**src/rtl/symbol_scheduler.sv**
```systemverilog
// Frames a stream of 5-bit payload symbols for the modulator: preamble, payload and guard,
// with one symbol vector loaded per symbol period and handshaked upstream consumption.
module symbol_scheduler #(
    parameter int         SAMPLES_PER_SYMBOL = 10,
    parameter int         COUNTER_SIZE       = 4,
    parameter int         PREAMBLE_LEN       = 4,
    parameter int         GUARD_LEN          = 2,
    parameter logic [4:0] PRE_A              = 5'h15,
    parameter logic [4:0] PRE_B              = 5'h0A,
    parameter logic [4:0] IDLE_SYM           = 5'h00
) (
    input  logic        clk,
    input  logic        rst_n,
    input  logic        en,
    input  logic        sym_valid,
    input  logic [4:0]  sym_data,
    input  logic        sym_last,
    output logic        sym_ready,
    output logic [1:0]  x0,
    output logic [1:0]  x1,
    output logic        x2,
    output logic        sym_strobe,
    output logic        frame_active,
    output logic        underrun,
    input  logic        clr_underrun,
    output logic [15:0] frame_count
);

    localparam int PIDX_W = $clog2(PREAMBLE_LEN + 1);
    localparam int GIDX_W = $clog2(GUARD_LEN + 1);

    localparam logic [COUNTER_SIZE-1:0] CNT_LAST  = COUNTER_SIZE'(SAMPLES_PER_SYMBOL - 1);
    localparam logic [PIDX_W-1:0]       PIDX_LAST = PIDX_W'(PREAMBLE_LEN);
    localparam logic [GIDX_W-1:0]       GIDX_LAST = GIDX_W'(GUARD_LEN);
    localparam logic [PIDX_W-1:0]       PIDX_ONE  = PIDX_W'(1);

    typedef enum logic [1:0] {
        S_IDLE     = 2'd0,
        S_PREAMBLE = 2'd1,
        S_PAYLOAD  = 2'd2,
        S_GUARD    = 2'd3
    } state_t;

    state_t                  state;
    logic [COUNTER_SIZE-1:0] cnt;
    logic [PIDX_W-1:0]       pidx;
    logic [GIDX_W-1:0]       gidx;
    logic [GIDX_W-1:0]       gidx_next;
    logic [4:0]              sym_q;
    logic                    boundary;
    logic                    payload_slot;
    logic                    take;
    logic                    starve;

    // Preamble alternates A/B starting with A at index 0.
    function automatic logic [4:0] preamble_sym(input logic [PIDX_W-1:0] idx);
        return idx[0] ? PRE_B : PRE_A;
    endfunction

    assign boundary     = (cnt == CNT_LAST);
    assign payload_slot = (state == S_PAYLOAD) ||
                          ((state == S_PREAMBLE) && (pidx == PIDX_LAST));
    assign sym_ready    = boundary && payload_slot;
    assign take         = sym_ready && sym_valid;
    assign starve       = sym_ready && !sym_valid;
    assign frame_active = (state == S_PREAMBLE) || (state == S_PAYLOAD);
    assign gidx_next    = gidx + 1'b1;

    assign x0 = sym_q[4:3];
    assign x1 = sym_q[2:1];
    assign x2 = sym_q[0];

    always_ff @(posedge clk or negedge rst_n) begin
        if (!rst_n) begin
            cnt        <= '0;
            sym_strobe <= 1'b0;
        end else begin
            sym_strobe <= boundary;
            if (boundary) begin
                cnt <= '0;
            end else begin
                cnt <= cnt + 1'b1;
            end
        end
    end

    // Symbol vector and frame sequencing advance only on the load edge.
    always_ff @(posedge clk or negedge rst_n) begin
        if (!rst_n) begin
            state <= S_IDLE;
            pidx  <= '0;
            gidx  <= '0;
            sym_q <= '0;
        end else if (boundary) begin
            if (payload_slot) begin
                pidx <= '0;
                gidx <= '0;
                if (sym_valid) begin
                    sym_q <= sym_data;
                    if (sym_last) begin
                        state <= S_GUARD;
                    end else begin
                        state <= S_PAYLOAD;
                    end
                end else begin
                    sym_q <= IDLE_SYM;
                    state <= S_GUARD;
                end
            end else begin
                case (state)
                    S_IDLE: begin
                        gidx <= '0;
                        if (en && sym_valid) begin
                            sym_q <= PRE_A;
                            pidx  <= PIDX_ONE;
                            state <= S_PREAMBLE;
                        end else begin
                            sym_q <= IDLE_SYM;
                            pidx  <= '0;
                        end
                    end
                    S_PREAMBLE: begin
                        sym_q <= preamble_sym(pidx);
                        pidx  <= pidx + 1'b1;
                    end
                    S_GUARD: begin
                        sym_q <= IDLE_SYM;
                        if (gidx_next == GIDX_LAST) begin
                            gidx  <= '0;
                            pidx  <= '0;
                            state <= S_IDLE;
                        end else begin
                            gidx <= gidx_next;
                        end
                    end
                    default: begin
                        sym_q <= IDLE_SYM;
                        pidx  <= '0;
                        gidx  <= '0;
                        state <= S_IDLE;
                    end
                endcase
            end
        end
    end

    always_ff @(posedge clk or negedge rst_n) begin
        if (!rst_n) begin
            frame_count <= '0;
        end else if (take && sym_last) begin
            frame_count <= frame_count + 16'd1;
        end
    end

    // A fresh underrun outranks a simultaneous clear.
    always_ff @(posedge clk or negedge rst_n) begin
        if (!rst_n) begin
            underrun <= 1'b0;
        end else if (starve) begin
            underrun <= 1'b1;
        end else if (clr_underrun) begin
            underrun <= 1'b0;
        end
    end

endmodule

```
**config.mk**
```make
export PLATFORM = ihp-sg13g2
export DESIGN_NAME = symbol_scheduler
export DESIGN_NICKNAME = d
export VERILOG_FILES = /design/src/rtl/symbol_scheduler.sv
export SDC_FILE = /design/constraint.sdc
export NUM_CORES = 1
export LEC_CHECK = 0
export BUFFER_PORTS_ARGS = -buffer_cell sg13g2_buf_2
export CAP_MARGIN = 30
export CORE_ASPECT_RATIO = 1.25
export CORE_MARGIN = 22
export CORE_UTILIZATION = 59
export DETAILED_ROUTE_END_ITERATION = 10
export PLACE_DENSITY = 0.94
export RECOVER_POWER = 50
export SLEW_MARGIN = 15
export SYNTH_ARGS = -nofsm -noshare
export SYNTH_HDL_FRONTEND = slang
export SYNTH_SLANG_ARGS = --single-unit
export TNS_END_PERCENT = 10
```
**constraint.sdc**
```tcl
create_clock -name clk -period 2.73 [get_ports clk]
set_input_delay 0.546 -clock clk [delete_from_list [all_inputs] [get_ports clk]]
set_output_delay 0.546 -clock clk [all_outputs]
set_load 0.01 [all_outputs]
```
==> impl_results.md, run 1 <==
* Slew HR at 0.863
* Critical path fanouts, max at 8
* Sequential area share after synthesis at 0.557
* Metal4 Use GR at 0.00248
* Die width at 108 µm
* Congestion Overflow GR at 0
* Root Buffer: buf_4
* RSZ-0062 raised after global routing: false
* Core ar. at 0.00479 mm²
* Initial antenna violation count at 0
* Most frequent cells after synthesis: dfrbpq_1 (34), nand2_1 (21), o21ai_1 (13), nand3_1 (12), nor2_1 (11)
* Lkg Pwr at 104 nW
* Slew Viols, Final at 0
* Area of the mapped netlist at 0.00299 mm²
* Area growth syn-to-layout at 15.4%
* Mapped Avg Cell Area at 18.0 µm²
* Dominant synthesized flop cell: dfrbpq_1
* Post-DRT Antenna Nets at 0
* Most common cell in the netlist: dfrbpq_1
* Metal2 usage at 0.168
* Max Freq at 0.575 GHz
* Worst ir drop on vdd at 5550 µV
* Row count at 20
* First-pass detailed-route iteration total at 4
* Clock sink total at 34
* Nets@finish at 229
* DRC at 0
* Reg-to-Reg End: frame_count[12]
* TNS Setup at 0 ps
* Setup violators final at 0
* # Taps at 0
* Detailed placement HPWL at 4.47 mm
* H-tree depth at 3
* GRT Resource Usage Total at 0.0632
* Synth Warn # at 1
* Fin. Hold Viols at 0
* Clk slew on worst S/H paths at 40 ps
* Final period util at 0.637
* Via/cell ratio at 6.14
* Syn Nets at 177
* Yosys top cell by area: dfrbpq_1
* Share of the synthesized area in the top cell type at 0.557
* Worst R2R Setup Slack at 1300 ps
* Initial Util at 0.624
* Worst hold path endpoint: gidx[1]
* Postcts setup bufs at 0
* R2R depth at 6
* Yosys reg bits at 34
* PortBufs at 35
* Tmin final at 1740 ps
* Clk buf depth at 2
* CTS Buf Count at 9
* Metal3 Track Usage GR at 0.0900
* Die area at 0.0133 mm²
* Initial drt markers at 114
* Crit path required time at 2180 ps
* Hold Startpoint: gidx[1]
* Critical Path AT at 1190 ps
* CTS tree: built
* Hold Crit Class: register to register
* Hold buffer count at CTS at 0
* IO Count at 36
* Worst-Margin Slew at 344 ps
* DIE HEIGHT at 124 µm
* Routability Congestion at 0.549
* CP endpoint kind: output port
* Crit path launch type: register
* Grt peak-use layer: Metal2
* Post-CTS sizing at 0
* Vias in the first global route at 1,329
* Crit Reg-Reg Startpoint: frame_count[1]
* Clk_skew at 5.37 ps
* Post-Syn Instances at 166
* First-pass GRT wire length at 8.82 mm
* Crit path kind: register to output port
* Fill count at 222
* PD cells at 352 mW/mm²
* Top cells by area, synth: dfrbpq_1 (56%), nand2_1 (5.1%), xnor2_1 (4.9%), o21ai_1 (3.9%), xor2_1 (3.9%)
* Share of layout cells above drive strength 1 at 0.162
* Detailed-route via count at 1,362
* Pin count of the biggest net entering global routing at 9
* Routed len/inst at 25.6 µm
* Hold path cells at 1
* Synth cell types at 25
* Post-layout util at 0.720
* Status: finished, final reports clean
* Max-fanout violation count at 0
* # diodes at 0
* Total Wirelength at 5.68 mm
* Max cap viols at 0
* Worst-skew pair later-pin latency at 220 ps
[layer usage]
layer	share of wire	wire, µm
Metal2	0.53	3010
Metal4	0.037	208
Metal5	0	0
Metal3	0.43	2470
[worst max-delay path, stage by stage, from the launching register on]
cell      delay (ps)
dfrbpq_1         220
nor2b_1          150
nand3_1          170
buf_1            200
nor2_1           130
buf_2            110
[cell families after synthesis]
group                  count (synthesis)  share of synthesized area
flip-flops                            34                      0.557
AO/OA/AOI/OAI                         23                     0.0758
XOR/XNOR                              18                     0.0874
AND/OR/NAND/NOR                       76                      0.235
buffers and inverters                 15                     0.0443
[sequential cells by signal (all words and copies together) (netlist names)]
register,count
cnt,4
sym_strobe,1
pidx,3
underrun,1
sym_q,5
gidx,2
frame_count,16
state,2
[final cells by class]
type,count,area [µm²],share of cell area
clock inverter,6,32.7,0.00947
sequential,34,1670,0.483
multi-input combinational,117,1190,0.344
clock buffer,9,131,0.0379
timing repair buffer,47,379,0.110
inverter,9,54.4,0.0158
[report_power, final]
part,internal [W],switching [W]
combinational,0.0000765,0.000129
sequential,0.000738,0.0000255
clock,0.000127,0.000118
total,0.000942,0.000273
[stage by stage]
stage	instances	area [µm²]	setup slack (ps)	power [W]	hold slack [ps]
floorplan	166	2990	1260	0.000910	255
global placement	207	3310	1000	0.000963	268
detailed placement	207	3310	926	0.000981	266
CTS	222	3480	993	0.00122	277
global route	222	3450	877	0.00127	301
finish	222	3450	991	0.00121	277
[worst max-delay path by stage]
stage | start | endpoint | slack (ps)
detailed placement | sym_last | frame_count[12] | 930
floorplan | sym_last | frame_count[11] | 1260
finish | cnt[3] | sym_ready | 990
global placement | sym_last | frame_count[13] | 1000
global route | state[1] | sym_ready | 880
CTS | state[1] | sym_ready | 990
[cells in the final DEF, fill, tap and decap left out]
cell type	Yosys	routed
buf_2	2	21
inv_1	8	14
nor4_2	4	4
xor2_1	8	8
nand2_1	21	21
nor2b_1	3	4
dfrbpq_1	34	34
nand3_1	12	12
nor3_1	9	9
o21ai_1	13	13
nand4_1	4	4
and4_1	1	1
buf_1	1	26
a21o_1	3	3
buf_4	2	9
inv_4	1	1
a21oi_1	3	3
and3_2	1	1
and2_1	3	3
nand2b_1	6	6
xnor2_1	10	10
a22oi_1	4	4
nor2_1	11	11
No activity file was read; power rests on OpenSTA's default activity.
==> inputs of run 2 (changes only) <==
--- a/config.mk
+++ b/config.mk
@@ -9,9 +9,9 @@
 export CAP_MARGIN = 30
 export CORE_ASPECT_RATIO = 1.25
 export CORE_MARGIN = 22
-export CORE_UTILIZATION = 59
+export CORE_UTILIZATION = 49
 export DETAILED_ROUTE_END_ITERATION = 10
-export PLACE_DENSITY = 0.94
+export PLACE_DENSITY = 0.84
 export RECOVER_POWER = 50
 export SLEW_MARGIN = 15
 export SYNTH_ARGS = -nofsm -noshare
==> constraint.sdc (replaced) <==
create_clock -name clk -period 1.4 [get_ports clk]
set_input_delay 0.28 -clock clk [delete_from_list [all_inputs] [get_ports clk]]
set_output_delay 0.28 -clock clk [all_outputs]
set_load 0.01 [all_outputs]
==> run 2 against run 1 <==
  * Via count fell by 7.1%
  * Sequential share of layout area decreased by 1.2 points
  * Combinational power grew 94%
  * Utilization shrank 11 points
  * Worst setup slack got worse by 900 ps
  * Critical path depth unchanged
  * Die area rose by 12%
  * Critical endpoint unchanged
  * Largest cell class unchanged
  * Highest routed layer unchanged
==> impl_results.md, run 2 (synthesis gave the netlist of run 1 again) <==
* Vias in the first global route at 1,273 (was 1,329)
* Lkg Pwr at 158 nW (was 104 nW)
* Final period util at 0.939
* Clk buf depth at 2 (unchanged)
* Initial antenna violation count at 0 (unchanged)
* Slew Viols, Final at 0 (unchanged)
* PD cells at 670 mW/mm² (was 352 mW/mm²)
* Clk slew on worst S/H paths at 40 ps (about the same)
* IO Count at 36 (unchanged)
* Final Non-Filler Cells at 230 (was 222)
* Worst-skew pair later-pin latency at 220 ps (about the same)
* Worst-Margin Slew at 322 ps (was 344 ps)
* DRC at 0 (unchanged)
* Detailed placement HPWL at 4.06 mm (was 4.47 mm)
* Initial Util at 0.516 (was 0.624)
* Hold buffer count at CTS at 0 (unchanged)
* Initial drt markers at 78 (was 114)
* # Taps at 0 (unchanged)
* GRT Resource Usage Total at 0.0521 (was 0.0632)
* Routed len/inst at 22.9 µm (was 25.6 µm)
* Slew HR at 0.872 (was 0.863)
* H-tree depth at 3 (unchanged)
* Commonest non-fill, non-tap cells in the layout: dfrbpq_1 (32), buf_2 (29), buf_1 (24) (was dfrbpq_1 (34), buf_1 (26), nand2_1 (21), buf_2 (21), inv_1 (14))
* PortBufs at 35 (unchanged)
* DIE HEIGHT at 131 µm (was 124 µm)
* Crit path launch type: register (unchanged)
* Commonest non-fill, non-tap cell in the layout: dfrbpq_1 (unchanged)
* Fin. Hold Viols at 0 (unchanged)
* Root Buffer: buf_4 (unchanged)
* Clk_skew at 4.43 ps (was 5.37 ps)
* CTS Buf Count at 9 (unchanged)
* Hold Startpoint: sym_data[3] (was gidx[1])
* Crit Reg-Reg Startpoint: frame_count[1] (unchanged)
* Max Freq at 0.761 GHz
* Total Wirelength at 5.26 mm (was 5.68 mm)
* Max-fanout violation count at 0 (unchanged)
* First-pass GRT wire length at 8.37 mm (was 8.82 mm)
* Crit path kind: register to output port (unchanged)
* Congestion Overflow GR at 0 (unchanged)
* Top reg by flops: frame_count (unchanged)
* Critical Path AT at 1030 ps (was 1190 ps)
* Die width at 114 µm (was 108 µm)
* First-pass detailed-route iteration total at 4 (unchanged)
* Crit path required time at 1120 ps (was 2180 ps)
* Worst ir drop on vdd at 8050 µV (was 5550 µV)
* Pre-CTS setup slack at 19.2 ps (was 926 ps)
* CTS tree: built (unchanged)
* Hold path cells at 3 (was 1)
* Via/cell ratio at 5.50 (was 6.14)
* Max cap viols at 0 (unchanged)
* Regs by FF count: frame_count x16, sym_q x5, cnt x4 (unchanged)
* Die area at 0.0149 mm² (was 0.0133 mm²)
* # diodes at 0 (unchanged)
* Nets@finish at 237 (was 229)
* Worst R2R Setup Slack at 100 ps (was 1300 ps)
* Worst Slack Setup Final at 86.1 ps (was 991 ps)
* Setup violators final at 0 (unchanged)
* Tmin final at 1310 ps
* Max reg flops at 16 (unchanged)
* Status: finished, final reports clean (unchanged)
* Row count at 22 (was 20)
* Worst hold path endpoint: sym_q[3] (was gidx[1])
* Pin count of the biggest net entering global routing at 9 (unchanged)
* Core ar. at 0.00579 mm² (was 0.00479 mm²)
* CP endpoint kind: output port (unchanged)
* Detailed-route via count at 1,265 (was 1,362)
* Area growth syn-to-layout at 18.6% (was 15.4%)
* Share of layout cells above drive strength 1 at 0.217 (was 0.162)
* Clock sink total at 34 (unchanged)
* R2R depth at 7 (was 6)
* Power after layout at 0.00238 W (was 0.00121 W)
* Routability Congestion at 0.526 (was 0.549)
* Fill count at 311 (was 222)
* Critical path fanouts, max at 6 (was 8)
* Post-DRT Antenna Nets at 0 (unchanged)
* Post-Place Cells at 211 (was 207)
* Hold Crit Class: input pin to register (was register to register)
* Reg-to-Reg End: frame_count[9] (was frame_count[12])
==> run 2: cell types whose count changed in the layout (fill, tap and decap cells not counted), sizes merged <==
cell,delta
buf,+8
==> run 2: per-stage QoR <==
stage	area, µm²	utilization	hold WS (ps)	TNS (ps)
final	3550	0.613	240	0
after global routing	3550	0.613	235	-1.74
after CTS	3530	0.609	230	0
after detailed placement	3360	0.580	266	0
after global placement	3360	0.580	267	0
after floorplan	2990	-	255	0
==> run 2: layout make-up <==
cell class,count,area [µm²],area share
flip-flops and latches,34,1670,0.471
multi-input cells,117,1190,0.336
repair buffers,55,466,0.132
clock buffers,9,131,0.0368
inverters,9,54.4,0.0154
clock inverters,6,32.7,0.00921
==> run 2: what timing repair did <==
action | CTS | global route
pin swaps | 0 | 2
gates cloned | 0 | 0
setup buffers | 0 | 4
endpoints found under the setup margin | 1 | 4
gates resized for setup | 2 | 4
==> run 2: per-layer routing <==
layer	part of all wire	vias to the layer above	routed length (µm)	GRT usage
Metal3	0.44	14	2330	0.0784
Metal1	-	710	-	-
Metal4	0.015	0	77	0.000635
Metal2	0.54	541	2860	0.136
Metal5	0	-	0	0
==> run 2: worst max-delay path by stage <==
stage,from,endpoint,slack [ps],cells after the start
floorplan,sym_last,frame_count[11],190,6
global placement,sym_last,frame_count[8],30,8
detailed placement,sym_last,frame_count[9],20,8
CTS,cnt[3],sym_ready,5,5
global route,cnt[3],sym_ready,-2,5
finish,cnt[3],sym_ready,90,5
==> run 2: critical path, stage by stage, from the launching register on <==
cell and delay [ps]:
dfrbpq_2 200, nor2b_2 110, nand3_1 160, buf_4 140, nor2_1 90, buf_2 110
==> run 2: power by group <==
part	switching, W	total, W	internal, W
combinational	0.000238	0.000400	0.000161
clock	0.000235	0.000483	0.000248
sequential	0.0000509	0.00149	0.00144
==> inputs of run 3 (changes only) <==
--- a/config.mk
+++ b/config.mk
@@ -9,9 +9,9 @@
 export CAP_MARGIN = 30
 export CORE_ASPECT_RATIO = 1.25
 export CORE_MARGIN = 22
-export CORE_UTILIZATION = 49
+export CORE_UTILIZATION = 54
 export DETAILED_ROUTE_END_ITERATION = 10
-export PLACE_DENSITY = 0.84
+export PLACE_DENSITY = 0.87
 export RECOVER_POWER = 50
 export SLEW_MARGIN = 15
 export SYNTH_ARGS = -nofsm -noshare
==> constraint.sdc (replaced) <==
create_clock -name clk -period 1.3 [get_ports clk]
set_input_delay 0.26 -clock clk [delete_from_list [all_inputs] [get_ports clk]]
set_output_delay 0.26 -clock clk [all_outputs]
set_load 0.01 [all_outputs]
==> run 3 against run 2 <==
  * Final area rose by 1.4%
  * Register-to-register slack got worse by 60 ps
  * Largest cell class unchanged
  * Flip-flop and latch count stayed put
  * Wire length grew 2.6%
  * Critical path depth rose by 1
  * Power grew 9.4%
  * Sequential power rose by 8%
==> impl_results.md, run 3 (synthesis gave the netlist of run 1 again) <==
* CTS tree: built (unchanged)
* Tmin final at 1260 ps
* Die area at 0.0141 mm² (was 0.0149 mm²)
* Largest stage delay, worst path at 230 ps (was 200 ps)
* Initial antenna violation count at 0 (unchanged)
* Crit path kind: register to register (was register to output port)
* Crit path launch type: register (unchanged)
* Hold Startpoint: sym_data[3] (unchanged)
* Metal2 wire length at 2.63 mm (was 2.86 mm)
* Top reg by flops: frame_count (unchanged)
* Congestion Overflow GR at 0 (unchanged)
* # Taps at 0 (unchanged)
* Lkg Pwr at 125 nW (was 158 nW)
* PD cells at 723 mW/mm² (was 670 mW/mm²)
* Total Wirelength at 5.40 mm (was 5.26 mm)
* Area growth syn-to-layout at 20.3% (was 18.6%)
* Setup violators final at 0 (unchanged)
* Share of layout cells above drive strength 1 at 0.255 (was 0.217)
* Reg-to-Reg End: frame_count[12] (was frame_count[9])
* CP bufs+invs at 1 (was 2)
* Critical Path AT at 1360 ps (was 1030 ps)
* Max Freq at 0.791 GHz
* Pre-CTS setup slack at -69.9 ps (was 19.2 ps)
* Die width at 111 µm (was 114 µm)
* Hold path cells at 3 (unchanged)
* Post-DRT Antenna Nets at 0 (unchanged)
* Worst-Margin Slew at 304 ps (was 322 ps)
* CTS Buf Count at 9 (unchanged)
* Max-fanout violation count at 0 (unchanged)
* Crit Reg-Reg Startpoint: frame_count[1] (unchanged)
* # diodes at 0 (unchanged)
* PortBufs at 35 (unchanged)
* Worst hold path endpoint: sym_q[3] (unchanged)
* Clk_skew at 5.00 ps (was 4.43 ps)
* Detailed placement HPWL at 4.15 mm (was 4.06 mm)
* Crit path required time at 1400 ps (was 1120 ps)
* Clk buf depth at 2 (unchanged)
* Regs by FF count: frame_count x16, sym_q x5, cnt x4 (unchanged)
* Worst-skew pair later-pin latency at 220 ps (about the same)
* DIE HEIGHT at 127 µm (was 131 µm)
* Status: finished, final reports clean (unchanged)
* Final period util at 0.973
* Row count at 21 (was 22)
* IO Count at 36 (unchanged)
* Commonest non-fill, non-tap cells in the layout: dfrbpq_1 (32), buf_2 (31), buf_1 (22) (was dfrbpq_1 (32), buf_2 (29), buf_1 (24))
* Nets@finish at 238 (was 237)
* WL Metal4 at 284 µm (was 77 µm)
* Max reg flops at 16 (unchanged)
* Initial Util at 0.568 (was 0.516)
* Detailed-route via count at 1,322 (was 1,265)
* First-pass detailed-route iteration total at 4 (unchanged)
* WL Metal3 at 2.49 mm (was 2.33 mm)
* RSZ-0062 raised after global routing: true
* DRC at 0 (unchanged)
* Fin. Hold Viols at 0 (unchanged)
* Max cap viols at 0 (unchanged)
* Slew HR at 0.879 (was 0.872)
* Slowest CP cell: dfrbpq_1 (was dfrbpq_2)
* Slew Viols, Final at 0 (unchanged)
* Initial drt markers at 60 (was 78)
* Worst R2R Setup Slack at 40 ps (was 100 ps)
* Worst Slack Setup Final at 35.6 ps (was 86.1 ps)
* CP endpoint kind: register (was output port)
* Clk slew on worst S/H paths at 40 ps (about the same)
* Routed len/inst at 23.4 µm (was 22.9 µm)
* First-pass GRT wire length at 8.45 mm (was 8.37 mm)
* Core ar. at 0.00526 mm² (was 0.00579 mm²)
* Worst ir drop on vdd at 12,000 µV (was 8050 µV)
* Hold Slack at 221 ps (was 240 ps)
* R2R depth at 6 (was 7)
* Clock sink total at 34 (unchanged)
* Vias in the first global route at 1,364 (was 1,273)
* Hold buffer count at CTS at 0 (unchanged)
* TNS Setup at 0 ps (unchanged)
* Routability Congestion at 0.563 (was 0.526)
* Top Family by Delay on Critical Path: simple AND/OR/NAND/NOR gates (unchanged)
* Hold Crit Class: input pin to register (unchanged)
* GRT Resource Usage Total at 0.0561 (was 0.0521)
* H-tree depth at 3 (unchanged)
* Critical path fanouts, max at 7 (was 6)
* Root Buffer: buf_4 (unchanged)
* Worst-path cell chain: and4_1 -> and3_2 -> nand4_1 -> buf_4 -> nor4_2 -> xor2_1 (was nor2b_2 -> nand3_1 -> buf_4 -> nor2_1 -> buf_2)
* Pin count of the biggest net entering global routing at 9 (unchanged)
* Fill count at 255 (was 311)
* Commonest non-fill, non-tap cell in the layout: dfrbpq_1 (unchanged)
* Via/cell ratio at 5.72 (was 5.50)
## run 3: power breakdown
group          switching, W  total [W]  internal (W)
combinational      0.000279   0.000479      0.000200
sequential        0.0000521    0.00161       0.00156
clock              0.000246   0.000513      0.000267
total              0.000578    0.00260       0.00202
## run 3: metal layers
metal   global-route usage  share of wire  vias up
Metal3              0.0918           0.46       42
Metal4             0.00175          0.053        0
Metal5                   0              0        -
Metal1                   -              -      716
Metal2               0.137           0.49      564
## run 3: worst max path at each step
stage                   start         endpoint  slack (ps)  depth (start not counted)
4_1_cts              state[0]        sym_ready           9                          5
5_1_grt                cnt[3]  frame_count[12]         -80                          8
2_1_floorplan        sym_last  frame_count[11]         110                          6
6_report       frame_count[1]  frame_count[12]          40                          6
3_5_place_dp         sym_last  frame_count[11]         -70                          7
3_3_place_gp         sym_last  frame_count[13]         -10                          7
## run 3: timing repair
| item | 4_1_cts | 5_1_grt |
|---|---|---|
| pin swaps | 6 | 6 |
| resized for setup | 6 | 6 |
| endpoints found under the setup margin | 2 | 19 |
| setup buffers | 2 | 1 |
## run 3: cell type report
type                            instances  area [µm²]  share of cell area
Multi-Input combinational cell        117        1220               0.340
Inverter                                9        54.4              0.0151
Clock inverter                          6        32.7             0.00909
Clock buffer                            9         131              0.0363
Timing Repair Buffer                   56         484               0.135
Sequential cell                        34        1670               0.464
## run 3: metrics by stage
stage                     utilization  power [W]  area, µm²  std cells
after floorplan                     -    0.00191       2990        166
after global placement          0.641    0.00205       3370        213
after detailed placement        0.641    0.00206       3370        213
after CTS                       0.679    0.00259       3570        230
after global routing            0.684    0.00271       3590        231
final                           0.684    0.00260       3590        231
## run 3: worst reg2reg max path, delay by kind of cell (launching register included)
| family | cells | stage delay, ps |
|---|---|---|
| simple gates | 4 | 650 |
| flops | 1 | 230 |
| buf+inv | 1 | 140 |
| xor+xnor | 1 | 120 |
